$ cat src/rtl/alu_writeback.sv
// alu_writeback: writeback stage between the 32-bit ALU result bus and the
// 16-bit register-file write port. A narrow result takes one write beat, a
// wide result takes two (low half to dest, high half to dest+1, wrapping).
// Z/N/O flags are captured when a result is accepted.
module alu_writeback #(
    parameter int DATA_W = 16,
    parameter int ADDR_W = 3,
    parameter int CNT_W  = 16
) (
    input  logic                clk,
    input  logic                rst,
    input  logic                in_valid,
    output logic                in_ready,
    input  logic [2*DATA_W-1:0] in_result,
    input  logic [ADDR_W-1:0]   in_dest,
    input  logic                in_wide,
    input  logic                rf_ready,
    output logic                rf_we,
    output logic [ADDR_W-1:0]   rf_waddr,
    output logic [DATA_W-1:0]   rf_wdata,
    output logic                flag_z,
    output logic                flag_n,
    output logic                flag_o,
    output logic                flag_upd,
    output logic [CNT_W-1:0]    wb_count
);

    typedef enum logic [1:0] {
        IDLE  = 2'd0,
        WR_LO = 2'd1,
        WR_HI = 2'd2
    } state_t;

    state_t              r_state;
    state_t              w_next;

    logic                r_wide;
    logic [DATA_W-1:0]   r_hi;
    logic [ADDR_W-1:0]   r_waddr;
    logic [DATA_W-1:0]   r_wdata;
    logic                r_flag_z;
    logic                r_flag_n;
    logic                r_flag_o;
    logic                r_flag_upd;
    logic [CNT_W-1:0]    r_count;

    logic                w_accept;
    logic                w_beat_done;
    logic                w_lo_to_hi;

    // Handshake and beat-completion qualifiers, all derived from registered state.
    assign w_accept    = (r_state == IDLE) && in_valid;
    assign w_beat_done = (r_state != IDLE) && rf_ready;
    assign w_lo_to_hi  = (r_state == WR_LO) && rf_ready && r_wide;

    // State register; reset wins over any handshake in the same cycle.
    always_ff @(posedge clk) begin
        // NOTE: state is updated with non-blocking assignments so every
        // register samples the pre-edge values, regardless of block order.
        if (rst) begin
            r_state <= IDLE;
        end else begin
            r_state <= w_next;
        end
    end

    // Next-state decode.
    always_comb begin
        // NOTE: the default assignment first means every path assigns
        // w_next, so no latch is inferred.
        w_next = r_state;
        case (r_state)
            IDLE:    if (in_valid) w_next = WR_LO;
            WR_LO:   if (rf_ready) w_next = r_wide ? WR_HI : IDLE;
            WR_HI:   if (rf_ready) w_next = IDLE;
            default: w_next = IDLE;
        endcase
    end

    // Datapath: latch the result on accept, advance to the high half after
    // the low beat, capture flags and count completed beats.
    always_ff @(posedge clk) begin
        if (rst) begin
            r_wide     <= 1'b0;
            r_hi       <= '0;
            r_waddr    <= '0;
            r_wdata    <= '0;
            r_flag_z   <= 1'b0;
            r_flag_n   <= 1'b0;
            r_flag_o   <= 1'b0;
            r_flag_upd <= 1'b0;
            r_count    <= '0;
        end else begin
            r_flag_upd <= w_accept;
            if (w_accept) begin
                r_wide   <= in_wide;
                r_hi     <= in_result[2*DATA_W-1:DATA_W];
                r_waddr  <= in_dest;
                r_wdata  <= in_result[DATA_W-1:0];
                r_flag_z <= in_wide ? (in_result == '0)
                                    : (in_result[DATA_W-1:0] == '0);
                r_flag_n <= in_wide ? in_result[2*DATA_W-1]
                                    : in_result[DATA_W-1];
                r_flag_o <= |in_result[2*DATA_W-1:DATA_W];
            end
            if (w_lo_to_hi) begin
                r_waddr <= r_waddr + ADDR_W'(1);
                r_wdata <= r_hi;
            end
            if (w_beat_done) begin
                r_count <= r_count + CNT_W'(1);
            end
        end
    end

    assign in_ready = (r_state == IDLE);
    assign rf_we    = (r_state != IDLE);
    assign rf_waddr = r_waddr;
    assign rf_wdata = r_wdata;
    assign flag_z   = r_flag_z;
    assign flag_n   = r_flag_n;
    assign flag_o   = r_flag_o;
    assign flag_upd = r_flag_upd;
    assign wb_count = r_count;

endmodule

$ cat config.mk
export PLATFORM = ihp-sg13g2
export DESIGN_NAME = alu_writeback
export DESIGN_NICKNAME = d
export VERILOG_FILES = /design/src/rtl/alu_writeback.sv
export SDC_FILE = /design/constraint.sdc
export NUM_CORES = 1
export LEC_CHECK = 0
export BUFFER_PORTS_ARGS = -buffer_cell sg13g2_buf_2
export CELL_PAD_IN_SITES_DETAIL_PLACEMENT = 0
export CELL_PAD_IN_SITES_GLOBAL_PLACEMENT = 1
export CORE_MARGIN = 24
export CORE_UTILIZATION = 35
export DETAILED_ROUTE_END_ITERATION = 12
export GPL_TIMING_DRIVEN = 0
export MAX_ROUTING_LAYER = Metal4
export PLACE_DENSITY_LB_ADDON = 0.12
export SETUP_SLACK_MARGIN = 0.3
export SLEW_MARGIN = 20
export SYNTH_ARGS = -nofsm -noshare
export SYNTH_HDL_FRONTEND = slang
export SYNTH_SLANG_ARGS = --single-unit
$ cat constraint.sdc
create_clock -name clk -period 2.36 [get_ports clk]
set_clock_uncertainty 0.1 [all_clocks]
set_input_delay 0.708 -clock clk [delete_from_list [all_inputs] [get_ports clk]]
set_output_delay 0.708 -clock clk [all_outputs]
set_load 0.005 [all_outputs]
# --- Word-level counts from Yosys, hierarchy flattened ---
# Cells that the tools add are included.
classes:
  n_eq_ne: 5
  addsub: 2
  n_mux: 11
  n_reduce_logical: 11
ops:
  columns: ["op", "n"]
  rows:
  - ["$logic_not A32 Y1", 1]
  - ["$mux W16", 2]
  - ["$add A16 B1 Y16 const B", 1]
  - ["$logic_not A16 Y1", 1]
  - ["$reduce_or A16 Y1", 1]
  - ["$mux W2", 4]
  - ["$mux W3", 2]
  - ["$ne A2 B2 Y1 const B", 3]
  - ["$pmux W2 S3", 1]
  - ["$logic_and A1 B1 Y1", 4]
  - ["$reduce_bool A2 Y1", 2]
  - ["$add A3 B1 Y3 const B", 1]
  - ["$reduce_and A3 Y1", 1]
  - ["$eq A2 B1 Y1 const B", 1]
  - ["$eq A2 B2 Y1 const B", 1]
  - ["$logic_not A2 Y1", 1]
  - ["$mux W1", 2]
totals:
  reg_bits: 58
  inputBits: 40
  out_inout_bits: 41
  elab_cells: 39

# --- Longest topological paths before layout ---
# Gate-level depths: netlist of run 1.
logic_depth:
  ltp_word: 4
  ltp_mapped: 7
  depth_no_buf: 5

# --- Worst setup path before layout of run 1 ---
# OpenSTA, ideal clock, no wires.
synth_path:
  kind: "input to register"
  start: "input port rf_ready"
  end: "register r_count[15], in the netlist wb_count[15]"
  setup_ps: 122
  path_stages: 5
  path_slack_ps: 727
  arrival_ps: 1411
  required_time_ps: 2138
  n_path_buf: 1
  cell_sequence: "o21ai_1 or4_1 buf_4 nor3_1 mux2_1"
synth_via:
  elab_chain_cells: 1
synth_rtl:
  columns: ["element", "line_no", "rtl"]
  rows:
  - ["start: declaration", "17", "input logic rf_ready,"]
  - ["$logic_and A1 B1 Y1", "53", "assign w_beat_done = (r_state != IDLE) && rf_ready;"]
  - ["end signal: assignment", "111", "r_count <= r_count + CNT_W'(1);"]
  - ["end: declaration", "45", "logic [CNT_W-1:0] r_count;"]
# No other way between the ends.
# A chain may end at the register's enable or synchronous reset.

# --- Worst setup path in the final report of run 1 ---
layout_path:
  start: "register r_state[0]"
  end: "output port in_ready"
layout_via:
  elab_chain_cells: 1
layout_rtl:
  columns: ["element", "line_no", "rtl"]
  rows:
  - ["start: declaration", "34", "state_t r_state;"]
  - ["start signal: assignment", "63", "r_state <= w_next;"]
  - ["$logic_not A2 Y1", "116", "assign in_ready = (r_state == IDLE);"]
  - ["end: declaration", "13", "output logic in_ready,"]
# No other way between the ends.

==> reports/results.txt, run 1 <==
Cell Count Post-Placement -> 443
Skew-Pair Late Insertion Delay -> 340 ps
Top-count cell post-synth -> dfrbpq_1
Slew @ Worst Pin -> 301 ps
Internal power -> 0.00197 W
Overall Global Routing Usage -> 0.0840
R2R setup slack -> 850 ps
Startpoint types -> register
Fmax -> 580 MHz
WL per Instance -> 26.0 µm
Fin crit share -> 0.731
Detailed Place HPWL -> 9.82 mm
GP Congestion -> 0.652
Postcts setup bufs -> 0
Crit. End Element -> primary output
First-pass GRT wire length -> 18.4 mm
Synthesis Warnings -> 1
Net Sw Frac -> 0.170
HP Class -> register to register
Initial antenna violation count -> 0
Most frequent cells after synthesis -> dfrbpq_1 (58), nand2_1 (56), a21oi_1 (42)
CTS tree -> built
Vias in the first global route -> 2639
Antenna Nets Post-Route -> 0
Seq pwr share -> 0.589
Synth area leaders -> dfrbpq_1 (56%), nand2_1 (8.0%), a21oi_1 (7.5%)
Synth Flop Type -> dfrbpq_1
Synth-to-Final Area Change -> 33.1%
Endpoints failing setup -> 0
Io pins -> 81
Sw power -> 0.000402 W
Core area -> 14100 µm²
RSZ-0062 raised after global routing -> false
Layout cell share with drive strength beyond 1 -> 0.245
Logic pwr share -> 0.067
Die area -> 28300 µm²
Maximum vdd drop -> 5.83 mV
Hold Vio Cnt, Final -> 0
Max-fanout violation count -> 1
Reg2reg path depth -> 8
PwrDens -> 352 nW/µm²
Setup WS post-layout -> 635 ps
Worst setup endpoint -> in_ready
Setup_tns -> 0 ps
MaxCap Viol Count -> 0
Worst Path Required -> 1550 ps
Peak fanout along the critical path -> 5
Cell area after synthesis -> 5050 µm²
Setup crit start -> r_state[0]
Root Buffer -> buf_4
Top cell type's share of synthesized area -> 0.562
Arrival @ worst endpoint -> 920 ps
Syn_area_per_cell -> 17.4 µm²
Total CTS buffers -> 17
Dominant cell type by area after synthesis -> dfrbpq_1
Post-route insts no fill -> 466
Gate Count Post-Synth -> 291
Fin. max-slew vios -> 0
RR Startpoint -> r_state[0]
Initial Utilization -> 0.359
Max-slew headroom -> 0.880
DR pass1 iterations -> 4
Final WL -> 12.1 mm
Seq/Total Area, Yosys -> 0.562
Overflow after GRT -> 0
Largest net degree at the start of global routing -> 17
Die X -> 168 µm
Min Clock Period, post-route -> 1730 ps
Yosys reg bits -> 58
Starting DRT DRC Count -> 102
Ant diodes -> 0
Layout filler cell count -> 864
Setup slack at placement -> 364 ps
Final hold slack -> 196 ps
Resize count post-CTS -> 0
Worst-path clk slew -> 30 ps
Longest Clk Path Bufs -> 2
I/O Buffers -> 80
Layout Nets -> 502
Number of well taps -> 0
Static Leak -> 486 nW
Rows -> 31
Vias -> 2463
Hold buffers post-CTS -> 0
DRC violations left -> 0
Clock Power Share -> 0.344
Outcome -> finished, violations left
Vert. Die Dim -> 168 µm
Vias per cell -> 5.29
H-tree levels -> 4
Failing checks -> fanout limit
Critical path class -> register to primary output
Final core occ -> 0.478
Synth cell types -> 31
Clock sink count -> 58
R2R Path End -> rf_wdata[15]
## how the worst min path moves through the flow
stage | start | endpoint | slack (ps) | cells after the start
floorplan | r_state[1] | r_state[0] | 170 | 1
global placement | rf_wdata[11] | rf_wdata[11] | 190 | 2
detailed placement | rf_wdata[7] | rf_wdata[7] | 190 | 2
CTS | rf_wdata[9] | rf_wdata[9] | 200 | 2
global route | rf_wdata[8] | rf_wdata[8] | 210 | 2
finish | rf_wdata[12] | rf_wdata[12] | 200 | 2
## cell type report
| type | instances | area, µm² | area share |
|---|---|---|---|
| flip-flops and latches | 58 | 2840 | 0.422 |
| multi-input cells | 205 | 1940 | 0.288 |
| repair buffers | 95 | 835 | 0.124 |
| tie cells | 58 | 421 | 0.0626 |
| clock buffers | 17 | 392 | 0.0583 |
| plain buffers | 18 | 221 | 0.0329 |
| inverters | 9 | 49.0 | 0.00728 |
| clock inverters | 6 | 32.7 | 0.00485 |
## metrics by stage
step           instance area, µm²  power, W
3_5_place_dp                 6300   0.00157
4_1_cts                      6730   0.00239
5_1_grt                      6730   0.00246
3_3_place_gp                 6190   0.00156
6_report                     6730   0.00237
2_1_floorplan                5470   0.00148
## sequential cells by signal (all words and copies together) (netlist names)
| signal | cells |
|---|---|
| r_hi | 16 |
| rf_wdata | 16 |
| wb_count | 16 |
| rf_waddr | 3 |
| r_state | 2 |
| flag_n | 1 |
| flag_o | 1 |
| flag_upd | 1 |
| flag_z | 1 |
| r_wide | 1 |
## layer usage
layer | track usage | share of wire | vias to the layer above | wire [µm]
Metal5 | - | 0 | - | 0
Metal4 | 0 | 0.012 | 0 | 147
Metal3 | 0.0958 | 0.44 | 24 | 5320
Metal2 | 0.153 | 0.55 | 1085 | 6660
Metal1 | - | - | 1354 | -
## cell usage in the layout (no fill, tap or decap), drive strengths merged, types with 7 or more instances in the layout
master | Yosys | final
nor4 | 9 | 9
o21ai | 9 | 9
nor3 | 8 | 8
buf | 18 | 130
nand2 | 56 | 56
dfrbpq | 58 | 58
nor2 | 19 | 19
nand4 | 7 | 7
a22oi | 17 | 17
a21oi | 42 | 42
tiehi | 1 | 58
inv | 9 | 15
## cells by family (layout without fill, tap and decap cells)
group                     Yosys count  after routing  share of synthesized area
other                               1             58                    0.00144
DFF                                58             58                      0.562
and+or+nand+nor                   122            122                      0.208
buffers and inverters              27            145                     0.0535
xor gates and xnor gates            8              8                     0.0230
AOI/OAI and AO/OA                  69             69                      0.131
muxes                               6              6                     0.0215
## power groups by stage
stage / Clock, W / Combinational (W) / Sequential, W
after floorplan: 0 / 0.0000773 / 0.00141
after global placement: 0 / 0.000151 / 0.00141
after detailed placement: 0 / 0.000160 / 0.00141
after CTS: 0.000833 / 0.000161 / 0.00140
after global routing: 0.000879 / 0.000181 / 0.00140
final: 0.000815 / 0.000159 / 0.00140
## critical path, cell delays in order (launching register included)
cell      delay [ps]
dfrbpq_1         210
or2_2            170
inv_1            100
buf_2            110
Note: power is estimated with default switching activity, not from simulation.
==> inputs of run 2 (changes only) <==
--- a/config.mk
+++ b/config.mk
@@ -5,6 +5,7 @@
 export SDC_FILE = /design/constraint.sdc
 export NUM_CORES = 1
 export LEC_CHECK = 0
+export ABC_AREA = 1
 export BUFFER_PORTS_ARGS = -buffer_cell sg13g2_buf_2
 export CELL_PAD_IN_SITES_DETAIL_PLACEMENT = 0
 export CELL_PAD_IN_SITES_GLOBAL_PLACEMENT = 1
==> constraint.sdc (replaced) <==
create_clock -name clk -period 1.63 [get_ports clk]
set_clock_uncertainty 0.1 [all_clocks]
set_input_delay 0.489 -clock clk [delete_from_list [all_inputs] [get_ports clk]]
set_output_delay 0.489 -clock clk [all_outputs]
set_load 0.005 [all_outputs]
==> run 2 against run 1 <==
  * The flow still finishes with violations (fanout limit)
  * Sequential share of layout area is 1.7 points lower
  * First-iteration DRC count is 4.9% lower
  * Clock power is 42% higher
  * Utilization is 5.1 points higher
  * Worst setup slack worse by 510 ps
  * Register-to-register slack worse by 730 ps
  * Synthesized cell count is 1.0% higher
  * Cell count is 10% higher
  * Via count is 5.3% higher
==> reports/results.txt, run 2 <==
I/O Buffers -> 79 (-1.3%)
Synth-to-Final Area Change -> 45.5%
Min Clock Period, post-route -> 1510 ps
Ant diodes -> 0 (unchanged)
Fin crit share -> 0.926
CTS tree -> built
Die area -> 27400 µm² (-3.1%)
Initial antenna violation count -> 0 (unchanged)
Critical Path Slowest Stage Cell -> dfrbpq_2
Largest net degree at the start of global routing -> 17 (unchanged)
Setup slack at placement -> -271 ps (-635 ps)
Layout Nets -> 550 (+9.6%)
Fmax -> 662 MHz
Fin. max-slew vios -> 0 (unchanged)
Top delay family on crit path -> buffers and inverters
Critical path cell sequence -> nand2_2 > nor3_2 > nand4_1 > buf_1 > buf_2 > buf_2 > buf_1 > buf_1 > buf_1 > buf_2 > buf_8 > nor2_2 > nor2_2 > nor3_2
Peak fanout along the critical path -> 3 (-2)
Hold buffers post-CTS -> 0 (unchanged)
GP Congestion -> 0.615 (-5.7%)
MaxCap Viol Count -> 0 (unchanged)
WL Metal2 -> 6.59 mm (-1.1%)
Startpoint types -> register
Initial Utilization -> 0.364 (+0.00445)
Worst Path Required -> 1730 ps (+180 ps)
Final WL -> 12.5 mm (+3.2%)
Root Buffer -> buf_4
DRC violations left -> 0 (unchanged)
Seq/Total Area, Yosys -> 0.588 (+0.0257)
Synthesis Warnings -> 1 (unchanged)
Clock sink count -> 58 (unchanged)
Worst-path clk slew -> 30 ps (about the same)
Yosys reg bits -> 58 (unchanged)
Critical path class -> register to register
Syn_area_per_cell -> 16.4 µm² (-5.4%)
Overflow after GRT -> 0 (unchanged)
Synth cell types -> 24 (-23%)
Max-slew headroom -> 0.901 (+0.0210)
DR pass1 iterations -> 4 (unchanged)
Maximum vdd drop -> 12.6 mV (+120%)
Vias per cell -> 5.05 (-4.5%)
Failing checks -> fanout limit
Vert. Die Dim -> 166 µm (-1.6%)
RSZ-0062 raised after global routing -> true
Dominant cell type by area after synthesis -> dfrbpq_1
Layout filler cell count -> 813 (-5.9%)
Crit-path max cell delay -> 190 ps (-20 ps)
Total CTS buffers -> 17 (unchanged)
Overall Global Routing Usage -> 0.0879 (+0.00392)
PwrDens -> 494 nW/µm² (+40%)
Gate Count Post-Synth -> 294 (+1.0%)
Top-count cell post-synth -> dfrbpq_1
Reg area -> 2850 µm² (+0.32%)
H-tree levels -> 4 (unchanged)
Layout cell share with drive strength beyond 1 -> 0.304 (+0.0589)
Final hold slack -> 187 ps (-8.33 ps)
Starting DRT DRC Count -> 97 (-4.9%)
Longest Clk Path Bufs -> 2 (unchanged)
Detailed Place HPWL -> 9.48 mm (-3.5%)
Routed length on Metal3 -> 5.71 mm (+7.3%)
Hold Vio Cnt, Final -> 0 (unchanged)
Antenna Nets Post-Route -> 0 (unchanged)
Synth area leaders -> dfrbpq_1 (59%), a21oi_1 (7.7%), nand2_1 (4.2%)
HP Class -> register to register
Crit-path most repeated cell -> buf_1
Static Leak -> 419 nW (-14%)
Die X -> 166 µm (-1.6%)
Endpoints failing setup -> 0 (unchanged)
Cell area after synthesis -> 4830 µm² (-4.4%)
Arrival @ worst endpoint -> 1610 ps (+690 ps)
Setup_tns -> 0 ps (unchanged)
Io pins -> 81 (unchanged)
Outcome -> finished, violations left
Vias -> 2594 (+5.3%)
Multi-input gate area -> 1760 µm² (-9.1%)
Setup WS post-layout -> 120 ps (-514 ps)
Rows -> 30 (-3.2%)
Core area -> 13300 µm² (-5.5%)
WL Metal4 -> 225 µm (+53%)
Top cell type's share of synthesized area -> 0.588 (+0.0257)
WL per Instance -> 24.4 µm (-6.4%)
First-pass GRT wire length -> 18.5 mm (+0.66%)
Most frequent cells after synthesis -> dfrbpq_1 (58), a21oi_1 (41), inv_1 (36)
Commonest non-fill, non-tap cell in the layout -> buf_2
Crit path buf inv count -> 8 (+6)
Pwr Total -> 0.00348 W (+47%)
Max-fanout violation count -> 1 (unchanged)
Number of well taps -> 0 (unchanged)
Skew-Pair Late Insertion Delay -> 320 ps (-20 ps)
Slew @ Worst Pin -> 249 ps (-52.7 ps)
Crit. End Element -> register
Synth Flop Type -> dfrbpq_1
Vias in the first global route -> 2773 (+5.1%)
Most frequent cells in the layout -> buf_2 (99), tiehi (58), dfrbpq_1 (53), buf_1 (50), a21oi_1 (41)
## run 2: kinds of logic (layout without fill, tap and decap cells)
group	after synthesis	after routing	synth area share
DFF	58	58	0.588
buffers and inverters	50	213	0.0616
AOI/OAI and AO/OA	78	78	0.153
and+or+nand+nor	107	107	0.196
other	1	58	0.00150
## run 2: worst paths after layout
kind / end / cells past startpoint / startpoint / slack [ps]
max: wb_count[7] / 14 / wb_count[0] / 120
min: r_hi[10] / 2 / r_hi[10] / 190
max reg2reg: wb_count[7] / 14 / wb_count[0] / 120
min reg2reg: r_hi[10] / 2 / r_hi[10] / 190
## run 2: stage by stage
stage,instance area (µm²),util,std cells
global route,7030,0.530,514
detailed placement,6110,0.460,446
finish,7030,0.530,514
floorplan,5270,-,351
CTS,6820,0.514,501
global placement,5990,0.451,430
## run 2: routing by layer
layer   share of wire  vias to the layer above  global-route usage
Metal1              -                     1433                   -
Metal2           0.53                     1119               0.149
Metal3           0.46                       42               0.106
Metal4          0.018                        0             0.00235
Metal5              0                        -                   -
## run 2: layout make-up
| type | count | area share |
|---|---|---|
| flip-flops and latches | 58 | 0.405 |
| multi-input cells | 185 | 0.250 |
| repair buffers | 140 | 0.178 |
| tie cells | 58 | 0.0598 |
| clock buffers | 17 | 0.0557 |
| inverters | 36 | 0.0310 |
| plain buffers | 14 | 0.0157 |
| clock inverters | 6 | 0.00464 |
## run 2: power by group
group          internal (W)  switching [W]
combinational      0.000115       0.000148
sequential          0.00202      0.0000283
clock              0.000748       0.000415
total               0.00288       0.000591
## run 2: repair_timing
item / 4_1_cts / 5_1_grt
gates cloned: 0 / 0
setup endpoints to repair: 33 / 42
resized for setup: 19 / 33
pin swaps: 11 / 14
setup buffers: 32 / 13
## run 2: worst register-to-register path, stage delays in order, from the launching register on
cell,delay [ps]
dfrbpq_2,190
nand2_2,60
nor3_2,100
nand4_1,150
buf_1,110
buf_2,70
buf_2,70
buf_1,70
buf_1,60
buf_1,60
buf_2,80
buf_8,80
nor2_2,80
nor2_2,50
nor3_2,60
==> inputs of run 3 (changes only) <==
--- a/config.mk
+++ b/config.mk
@@ -14,7 +14,7 @@
 export DETAILED_ROUTE_END_ITERATION = 12
 export GPL_TIMING_DRIVEN = 0
 export MAX_ROUTING_LAYER = Metal4
-export PLACE_DENSITY_LB_ADDON = 0.12
+export PLACE_DENSITY = 0.7
 export SETUP_SLACK_MARGIN = 0.3
 export SLEW_MARGIN = 20
 export SYNTH_ARGS = -nofsm -noshare
==> run 3 against run 2 <==
  * The run still ends with fanout limit unresolved
  * Sequential share of layout area down 0.84 points
  * Critical path depth up 2
  * Cell area up 2.2%
  * Non-clock buffer count up 6
  * Critical endpoint is now wb_count[5]
==> reports/results.txt, run 3 (synthesis results as in run 2) <==
Min-delay src -> r_hi[9]
WL Metal4 -> 205 µm (-8.9%)
MaxCap Viol Count -> 0 (unchanged)
WL per Instance -> 24.1 µm (-0.94%)
Maximum vdd drop -> 4.66 mV (-63%)
H-tree levels -> 4 (unchanged)
Antenna Nets Post-Route -> 0 (unchanged)
Final core occ -> 0.541 (+0.0116)
Most frequent cells in the layout -> buf_2 (92), tiehi (58), buf_1 (56), dfrbpq_1 (52), a21oi_1 (40)
Cell Count Post-Placement -> 446 (unchanged)
I/O Buffers -> 79 (unchanged)
Final hold slack -> 188 ps (+1.18 ps)
Largest net degree at the start of global routing -> 17 (unchanged)
GP Congestion -> 0.616 (+0.28%)
Core area -> 13300 µm² (unchanged)
Worst-path clk slew -> 30 ps (about the same)
Synth-to-Final Area Change -> 48.7%
Max-slew headroom -> 0.901 (about the same)
Endpoints failing setup -> 0 (unchanged)
RSZ-0062 raised after global routing -> true
Fin crit share -> 0.928 (+0.00233)
Arrival @ worst endpoint -> 1620 ps (about the same)
Commonest non-fill, non-tap cell in the layout -> buf_2
Detailed Place HPWL -> 9.61 mm (+1.4%)
Static Leak -> 418 nW (-0.30%)
Io pins -> 81 (unchanged)
Crit path buf inv count -> 10 (+2)
Vias -> 2659 (+2.5%)
Hold Vio Cnt, Final -> 0 (unchanged)
Peak fanout along the critical path -> 3 (unchanged)
HP Class -> register to register
Failing checks -> fanout limit
Number of well taps -> 0 (unchanged)
Overall Global Routing Usage -> 0.0900 (+0.00209)
Ant diodes -> 0 (unchanged)
PwrDens -> 490 nW/µm² (-0.93%)
First-pass GRT wire length -> 19.0 mm (+2.6%)
Die area -> 27400 µm² (unchanged)
DRC violations left -> 0 (unchanged)
RR Startpoint -> wb_count[1]
Layout Nets -> 556 (+1.1%)
Crit. End Element -> register
Critical path class -> register to register
Fmax -> 661 MHz (-0.25%)
CTS tree -> built
Rows -> 30 (unchanged)
Max-fanout violation count -> 1 (unchanged)
Longest Clk Path Bufs -> 2 (unchanged)
Setup crit start -> wb_count[1]
Post-route insts no fill -> 520 (+1.2%)
Overflow after GRT -> 0 (unchanged)
Crit-path max cell delay -> 190 ps (about the same)
Hold buffers post-CTS -> 0 (unchanged)
Vias in the first global route -> 2837 (+2.3%)
Min Clock Period, post-route -> 1510 ps (+3.80 ps)
Vert. Die Dim -> 166 µm (unchanged)
Fin. max-slew vios -> 0 (unchanged)
Setup_tns -> 0 ps (unchanged)
Critical Path Slowest Stage Cell -> dfrbpq_2
Cell Area, Placed -> 6110 µm² (unchanged)
Total CTS buffers -> 17 (unchanged)
Starting DRT DRC Count -> 130 (+34%)
Initial antenna violation count -> 0 (unchanged)
Clock sink count -> 58 (unchanged)
Vias per cell -> 5.11 (+1.3%)
Die X -> 166 µm (unchanged)
Worst Path Required -> 1730 ps (about the same)
Startpoint types -> register
Initial Utilization -> 0.364 (unchanged)
Root Buffer -> buf_4
DR pass1 iterations -> 4 (unchanged)
Slew @ Worst Pin -> 247 ps (-1.55 ps)
Routed length on Metal3 -> 5.47 mm (-4.2%)
Crit-path most repeated cell -> buf_1
Top delay family on crit path -> buffers and inverters
Final WL -> 12.5 mm (+0.22%)
Outcome -> finished, violations left
WL Metal2 -> 6.87 mm (+4.4%)
Critical path cell sequence -> nand2_2 > nor3_2 > buf_1 > buf_1 > buf_1 > buf_1 > buf_1 > buf_1 > buf_1 > buf_1 > buf_1 > buf_1 > nand2_2 > nor2b_1 > nor2_1 > nor3_1
Final instance area -> 7190 µm² (+2.2%)
Layout cell share with drive strength beyond 1 -> 0.300 (-0.00350)
Skew-Pair Late Insertion Delay -> 330 ps (about the same)
## run 3: changes by cell type in the layout (fill, tap and decap cells not counted), sizes merged
cell / delta
buf: +6
## run 3: routing by layer
layer / GRT usage / part of all wire / vias up
Metal1: - / - / 1445
Metal4: 0.000336 / 0.016 / 0
Metal5: - / 0 / -
Metal3: 0.101 / 0.44 / 49
Metal2: 0.166 / 0.55 / 1165
## run 3: cell type report
type,count,area (µm²)
plain buffers,14,160
clock buffers,17,392
clock inverters,6,32.7
fillers,785,6090
inverters,36,216
multi-input cells,185,1770
flip-flops and latches,58,2850
tie cells,58,421
repair buffers,146,1350
## run 3: final timing paths
| path | slack, ps | cells after the start | to |
|---|---|---|---|
| max | 120 | 16 | wb_count[5] |
| min | 190 | 2 | r_hi[9] |
| max reg2reg | 120 | 16 | wb_count[5] |
| min reg2reg | 190 | 2 | r_hi[9] |
## run 3: worst reg2reg max path, stage by stage (launching register included)
cell	delay [ps]
dfrbpq_2	190
nand2_2	60
nor3_2	100
buf_1	100
buf_1	70
buf_1	60
buf_1	60
buf_1	60
buf_1	60
buf_1	60
buf_1	60
buf_1	60
buf_1	70
nand2_2	50
nor2b_1	80
nor2_1	60
nor3_1	70
## run 3: power breakdown
part | total (W) | internal [W] | switching [W]
combinational | 0.000294 | 0.000139 | 0.000155
sequential | 0.00205 | 0.00202 | 0.0000275
clock | 0.00118 | 0.000749 | 0.000427
## run 3: metrics by stage
stage	setup WS, ps	total power, W
2_1_floorplan	29.0	0.00218
3_3_place_gp	-280	0.00229
3_5_place_dp	-339	0.00231
4_1_cts	140	0.00351
5_1_grt	-26.5	0.00366
6_report	117	0.00352
## run 3: timing repair
item                                    in CTS  in global routing
pin swaps                                   15                 21
gates resized for setup                     32                 30
endpoints found under the setup margin      40                 44
setup buffers                               38                 13
